===== config.mk =====
export PLATFORM = ihp-sg13g2
export DESIGN_NAME = ceres_clint
export DESIGN_NICKNAME = d
export VERILOG_FILES = /design/src/rtl/ceres_clint.sv
export SDC_FILE = /design/constraint.sdc
export NUM_CORES = 1
export LEC_CHECK = 0
export ABC_AREA = 1
export CAP_MARGIN = 5
export CELL_PAD_IN_SITES_DETAIL_PLACEMENT = 1
export CELL_PAD_IN_SITES_GLOBAL_PLACEMENT = 2
export CORE_ASPECT_RATIO = 0.8
export CORE_MARGIN = 24
export CORE_UTILIZATION = 36
export CTS_CLUSTER_SIZE = 7
export DETAILED_ROUTE_END_ITERATION = 10
export DONT_BUFFER_PORTS = 1
export GPL_TIMING_DRIVEN = 0
export PLACE_DENSITY = 0.74
export SETUP_SLACK_MARGIN = 0.1
export SYNTH_ARGS = -nofsm -noshare
export SYNTH_HDL_FRONTEND = slang
export SYNTH_SLANG_ARGS = --single-unit

===== constraint.sdc =====
create_clock -name clk_i -period 3.6 [get_ports clk_i]
set_clock_uncertainty 0.2 [all_clocks]
set_input_delay 0.36 -clock clk_i [delete_from_list [all_inputs] [get_ports clk_i]]
set_output_delay 0.36 -clock clk_i [all_outputs]
set_load 0.005 [all_outputs]

===== src/rtl/ceres_clint.sv =====
// Core-Local Interruptor: per-hart mtimecmp/msip, shared prescaled mtime,
// byte-strobed register bus with one-cycle registered responses.
module ceres_clint #(
  parameter int unsigned NUM_HARTS    = 1,
  parameter int unsigned TICK_DIV     = 1,
  parameter logic [63:0] MTIMECMP_RST = 64'hFFFF_FFFF_FFFF_FFFF
) (
  input  logic                 clk_i,
  input  logic                 rst_ni,
  input  logic                 req_valid_i,
  output logic                 req_ready_o,
  input  logic [15:0]          req_addr_i,
  input  logic [31:0]          req_wdata_i,
  input  logic [3:0]           req_wstrb_i,
  output logic                 res_valid_o,
  output logic [31:0]          res_rdata_o,
  output logic                 res_err_o,
  input  logic                 halt_i,
  output logic [63:0]          mtime_o,
  output logic [NUM_HARTS-1:0] mtip_o,
  output logic [NUM_HARTS-1:0] msip_o
);

  localparam logic [15:0] PRESC_MAX = 16'(TICK_DIV - 1);

  logic [63:0]          mtime;
  logic [15:0]          presc;
  logic [63:0]          mtimecmp [NUM_HARTS];
  logic [NUM_HARTS-1:0] msip;
  logic [NUM_HARTS-1:0] mtip;

  logic        in_msip, in_cmp, in_mtime, hit, err, wr, hi_word, tick, mtime_wr;
  logic [31:0] msip_idx, cmp_idx, rdata;

  function automatic logic [31:0] merge(input logic [31:0] old_w,
                                        input logic [31:0] new_w,
                                        input logic [3:0]  strb);
    logic [31:0] res;
    for (int unsigned b = 0; b < 4; b++)
      res[8*b +: 8] = strb[b] ? new_w[8*b +: 8] : old_w[8*b +: 8];
    return res;
  endfunction

  // Address decode: msip words below 0x4000, mtimecmp pairs up to 0xBFF7, mtime at 0xBFF8.
  always_comb begin
    in_msip  = (req_addr_i[15:14] == 2'b00);
    in_cmp   = (req_addr_i >= 16'h4000) && (req_addr_i < 16'hBFF8);
    in_mtime = (req_addr_i[15:3] == 13'h17FF);
    msip_idx = 32'(req_addr_i[13:2]);
    cmp_idx  = 32'(req_addr_i - 16'h4000) >> 3;
    hi_word  = req_addr_i[2];
    hit      = (in_msip && (msip_idx < NUM_HARTS)) ||
               (in_cmp && (cmp_idx < NUM_HARTS)) || in_mtime;
    err      = (req_addr_i[1:0] != 2'b00) || !hit;
    wr       = req_valid_i && !err && (req_wstrb_i != 4'b0000);
    mtime_wr = wr && in_mtime;
    tick     = !halt_i && (presc == PRESC_MAX);
  end

  always_comb begin
    rdata = '0;
    if (!err && (req_wstrb_i == 4'b0000)) begin
      if (in_mtime) begin
        rdata = hi_word ? mtime[63:32] : mtime[31:0];
      end else begin
        for (int unsigned h = 0; h < NUM_HARTS; h++) begin
          if (in_msip && (msip_idx == h)) rdata = {31'b0, msip[h]};
          if (in_cmp && (cmp_idx == h))
            rdata = hi_word ? mtimecmp[h][63:32] : mtimecmp[h][31:0];
        end
      end
    end
  end

  always_ff @(posedge clk_i or negedge rst_ni) begin
    if (!rst_ni) begin
      mtime       <= '0;
      presc       <= '0;
      msip        <= '0;
      mtip        <= '0;
      res_valid_o <= 1'b0;
      res_err_o   <= 1'b0;
      res_rdata_o <= '0;
      for (int unsigned h = 0; h < NUM_HARTS; h++) mtimecmp[h] <= MTIMECMP_RST;
    end else begin
      res_valid_o <= req_valid_i;
      res_err_o   <= req_valid_i && err;
      res_rdata_o <= req_valid_i ? rdata : '0;

      for (int unsigned h = 0; h < NUM_HARTS; h++) begin
        mtip[h] <= (mtime >= mtimecmp[h]);
        if (wr && in_msip && (msip_idx == h) && req_wstrb_i[0]) msip[h] <= req_wdata_i[0];
        if (wr && in_cmp && (cmp_idx == h)) begin
          if (hi_word)
            mtimecmp[h][63:32] <= merge(mtimecmp[h][63:32], req_wdata_i, req_wstrb_i);
          else
            mtimecmp[h][31:0]  <= merge(mtimecmp[h][31:0], req_wdata_i, req_wstrb_i);
        end
      end

      // A software write to mtime overrides the tick and restarts the prescaler.
      if (mtime_wr) begin
        presc <= '0;
        if (hi_word) mtime[63:32] <= merge(mtime[63:32], req_wdata_i, req_wstrb_i);
        else         mtime[31:0]  <= merge(mtime[31:0], req_wdata_i, req_wstrb_i);
      end else if (!halt_i) begin
        presc <= tick ? '0 : presc + 16'd1;
        if (tick) mtime <= mtime + 64'd1;
      end
    end
  end

  assign req_ready_o = 1'b1;
  assign mtime_o     = mtime;
  assign mtip_o      = mtip;
  assign msip_o      = msip;

endmodule


== Word-level counts from Yosys, hierarchy flattened ==
Index checks and enable logic that the tools add are counted.

* Flip-flop bits (word level): 180
* Bits of input ports: 56
* Output and inout bits: 101
* Word-level logic and storage cells: 104

* Add/sub/neg operators: 3
* Order comparisons: 5
* Equality and inequality tests: 8
* Multiplexer cells: 19
* Bitwise operators: 1
* Reduce and logical (&&, ||, !) cells: 46

{| class="wikitable"
|+ Operators with widths
! cell !! count
|-
| two-way mux 32 bit || 8
|-
| two-way mux 64 bit || 3
|-
| adder 64 x 1 -> 64 bit (second input constant) || 1
|-
| >= comparator 64 bit || 1
|-
| logical NOT 32 bit || 2
|-
| two-way mux 16 bit || 3
|-
| two-way mux 8 bit || 4
|-
| AND reduction 4 bit || 8
|-
| < comparator 29 x 1 -> 1 bit (second input constant) || 1
|-
| AND reduction 3 bit || 8
|-
| subtractor 16 x 15 -> 17 bit (second input constant) || 1
|-
| adder 16 x 1 -> 16 bit (second input constant) || 1
|-
| >= comparator 16 x 15 -> 1 bit (second input constant) || 1
|-
| logical AND 1 bit || 16
|-
| logical NOT 16 bit || 1
|-
| < comparator 16 bit (second input constant) || 1
|-
| equality test 13 bit (second input constant) || 1
|-
| < comparator 12 x 1 -> 1 bit (second input constant) || 1
|-
| inequality test 2 bit (second input constant) || 6
|-
| logical NOT 4 bit || 1
|-
| nonzero test 2 bit || 2
|-
| nonzero test 4 bit || 1
|-
| logical NOT 1 bit || 3
|-
| logical OR 1 bit || 3
|-
| other kinds (4) || 4
|}

== Logic depth before layout (Yosys ltp) ==
* Word-level depth: 13
* Mapped depth: 20
* Mapped depth without buffers: 20

== Worst setup path before layout ==
OpenSTA, ideal clock, no wires.

* Kind: register to register
* Start point: register mtime[1] (netlist: mtime_o[1])
* End point: register mtime[63] (netlist: mtime_o[63])
* Library setup time: 123 ps
* Arrival: 2400 ps
* Required time: 3277 ps
* Slack: 877 ps
* Cell stages (with the launch flop): 18
* Buffers on the path: 0
* Period minus slack after synthesis: 2723 ps
* Cell sequence: dfrbpq_1 > nand2_2 > nor3_2 > nand4_1 > nor3_2 > nand4_1 > nor3_2 > nand4_1 > nor3_2 > nand4_1 > nor3_2 > nand4_1 > nor2_2 > nand2_2 > nor2b_2 > xor2_1 > nand2_1 > a21oi_1

* Cells in the longest elaborated chain, start to end: 4

{| class="wikitable"
|+ RTL lines
! element !! RTL line !! source
|-
| from (decl) || 26 || <nowiki>logic [63:0] mtime;</nowiki>
|-
| from (signal assigned) || 105 || <nowiki>else mtime[31:0] <= merge(mtime[31:0], req_wdata_i, req_wstrb_i);</nowiki>
|-
| from (signal assigned) || 108 || <nowiki>if (tick) mtime <= mtime + 64'd1;</nowiki>
|-
| adder 64 x 1 -> 64 bit || 108 ||
|-
| two-way mux 64 bit || 108 ||
|-
| two-way mux 64 bit || 106 || <nowiki>end else if (!halt_i) begin</nowiki>
|-
| two-way mux 64 bit || 102 || <nowiki>if (mtime_wr) begin</nowiki>
|}

Every way passes these cells. The select of a mux whose other input is x is not followed.
A chain may end at the register's enable or synchronous reset.

== Worst setup path after layout ==
* Start point: register mtime[0] (netlist: mtime_o[0])
* End point: register mtime[54] (netlist: mtime_o[54])

Same word-level chain as after synthesis.

==> metrics.txt <==
average cell area after synthesis=between 10 and 15 µm²; fin nets=1691; drt wl/cell=40.68 µm; unrepaired setup endpoints after global routing=true; Least-Margin Pin Slew=between 0.9 and 1 ns; Metal3 Use GR=20.53%; vias per cell=between 6 and 7; failing checks=negative hold slack, max-fanout violations; max-fanout violation count=1; Worst EP required=about 3.7 ns; Layout area overhead=15.19%; IO Pins=157; routed length on Metal3=~35000 µm; leading cell type in the layout, fill and taps excluded=nand2_1; Std-Cell Rows=54; CP Max Fanout=6; commonest non-fill, non-tap cells in the layout=273 x nand2_1, 200 x o21ai_1, 183 x inv_1; Leak Pwr=between 1500 and 2000 nW; YS warnings=1; main area contributors after synthesis=dfrbpq_1 45%, nand2_1 10%, o21ai_1 9.4%; largest area contributor in the netlist=dfrbpq_1; Final GP Congestion=0.5475; CTS sink cnt=180; synth unique cells=31; Final HPWL DP=51790 µm; PD cells=around 220 nW/µm²; overall power=about 4.9 mW; Iteration-0 DRC Markers=~650; grt total ovfl=0; ANT nets after route=0; CTS tree=done; Syn Nets=1509; worst hold slack=-0.07418 ns; GRT busiest layer=Metal2; Metal4 WL=approximately 1300 µm; max_cap viols=0; share of layout cells above drive strength 1=5.471%; endpoint class of the critical path=register; IO Port Bufs=0; die height=about 260 µm; Pre-antenna DRT Iters=5; antenna violations before repair=0; HP Class=in -> async; Core Box Area=roughly 53000 µm²; post-layout min period=~3.3 ns; Clk pin slew, worst setup/hold paths=0.03 ns; worst setup path class=reg -> reg; number of global-route vias before repair=~12000; Die ar.=around 79000 µm²; Max VDD drop=3.926 mV; vias=11100; Final setup viols=0; maximum buffer depth of the clock tree=3; DP Area=between 15000 and 20000 µm²; tapcell count=0; Hold Violations, Final=75; Cells after Synth=between 1000 and 1500; ant diodes=0; Seq/Total Area, Yosys=a little under half; largest net degree at the start of global routing=approximately 180; crit start category=register; max-slew violation count=0; FF+latch count, synth=180; Main synth FF type=dfrbpq_1; die width=~300 µm; drt total wl=between 60000 and 70000 µm; fmax=299.1 MHz; initial core utilization=a little over a third; Synth top area share=45.48%; global-route wire length before repair=roughly 95000 µm; Slew HR=about three fifths; outcome=complete, but fails checks; Residual DRC=0; Metal2 Resource Use GR=about a quarter; Clk Latency, worst-skew pair=between 0.3 and 0.4 ns; post-synth design cell area=around 19000 µm²; total CTS buffers=between 40 and 50; DRT Metal2 WL=just over 30000 µm; period utilization=just over 90%; clock root buffer=buf_8; H-tree lvl count=5; All-Layer GR Usage=a little over a tenth; Final Cell Area=around 22000 µm²; grt Metal4 use=less than 1%; Worst EP arrival=about 3.4 ns; # fillers=around 3800
[repair_timing]
action,CTS,global route
pin swaps,4,11
hold endpoints to repair,121,0
setup buffers,8,30
resized for setup,0,8
hold buffers,38,0
setup endpoints to repair,32,28
[synthesized netlist by cell type (all sizes together), types with 2 or more instances]
cell type,instances
nand2,278
nand3,67
nor2b,20
buf,81
a22oi,89
a21o,4
nand2b,20
nand4,28
and3,3
inv,173
a221oi,6
nor3,40
and2,3
xnor2,13
a21oi,85
nand3b,10
o21ai,200
nor4,18
nor2,129
or2,2
dfrbpq,180
[path summary, 6_finish.rpt]
path	start	end	slack, ns	cells after the start
worst max-delay path	mtime_o[0]$_DFFE_PN0P_	mtime_o[54]$_DFFE_PN0P_	0.26	23
worst min-delay path	rst_ni	mtimecmp[62]$_DFFE_PN1P_	-0.07	0
worst max register to register	mtime_o[0]$_DFFE_PN0P_	mtime_o[54]$_DFFE_PN0P_	0.26	23
worst min register to register	mtimecmp[3]$_DFFE_PN1P_	mtimecmp[3]$_DFFE_PN1P_	0.09	2
max in group asynchronous	rst_ni	presc[6]$_DFFE_PN0P_	3.14	0
min in group clk_i	req_wdata_i[11]	mtime_o[11]$_DFFE_PN0P_	0.03	4
[kinds of logic (layout without fill, tap and decap cells)]
kind of cell,count (synthesis),in the layout,share of synthesized area (%)
mux,1,1,0.09357
other cells,1,1,0.03743
xor+xnor,14,14,1.048
simple gates,619,619,26.40
buf+inv,254,446,7.925
compound gates,384,384,19.02
flops,180,180,45.48
[through the flow]
stage               utilization, %  TNS (ns)  setup slack [ns]  instances  hold WS (ns)
floorplan                        -         0            0.8767       1453       0.06788
global placement             36.66    -7.672           -0.5002       1453       0.07786
detailed placement           37.41    -7.821           -0.4821       1508       0.08181
CTS                          41.71         0            0.1820       1615       0.01123
global route                 42.23         0           0.03224       1645      0.008056
finish                       42.23         0            0.2566       1645      -0.07418
[worst max-delay path, cell delays in order (launching register included)]
cell and delay, ns:
dfrbpq_2 0.24, nand2_2 0.09, nor3_2 0.19, nand4_1 0.16, buf_4 0.13, nor3_2 0.15
nand4_1 0.12, buf_2 0.11, nor3_2 0.13, nand4_1 0.14, buf_4 0.12, nor3_2 0.12
nand4_1 0.12, buf_2 0.14, nor3_2 0.11, buf_8 0.12, nand2_2 0.06, nor2_2 0.09
nand2_2 0.09, nor2_2 0.12, nand3_1 0.15, o21ai_1 0.13, nand2_1 0.11, a21oi_2 0.07
[registers in the layout, summed over array words and instances, names as in the netlist]
name         flops
presc           16
res_valid_o      1
res_rdata_o     32
mtimecmp        64
mtip_o           1
mtime_o         64
msip_o           1
res_err_o        1
[per-layer routing]
| metal | vias to the layer above | share of wire (%) |
|---|---|---|
| Metal5 | - | 0.069 |
| Metal1 | 5424 | - |
| Metal2 | 5480 | 46 |
| Metal3 | 195 | 52 |
| Metal4 | 2 | 1.9 |
[area by class of cell]
type / instances / area, µm² / share of cell area [%]
flip-flops and latches: 180 / 8823 / 39.49
multi-input cells: 1018 / 9047 / 40.49
tie cells: 1 / 7.258 / 0.03249
clock buffers: 49 / 1504 / 6.733
clock inverters: 12 / 65.32 / 0.2924
repair buffers: 131 / 1357 / 6.075
inverters: 173 / 945.3 / 4.231
plain buffers: 81 / 591.5 / 2.648
[where the power goes]
part	total (mW)	internal, mW	switching, mW
Sequential	2.69	2.67	0.0189
Clock	2.03	1.33	0.703
Combinational	0.151	0.0596	0.0909
Total	4.87	4.06	0.813
Power figures use the tool's default switching activity.
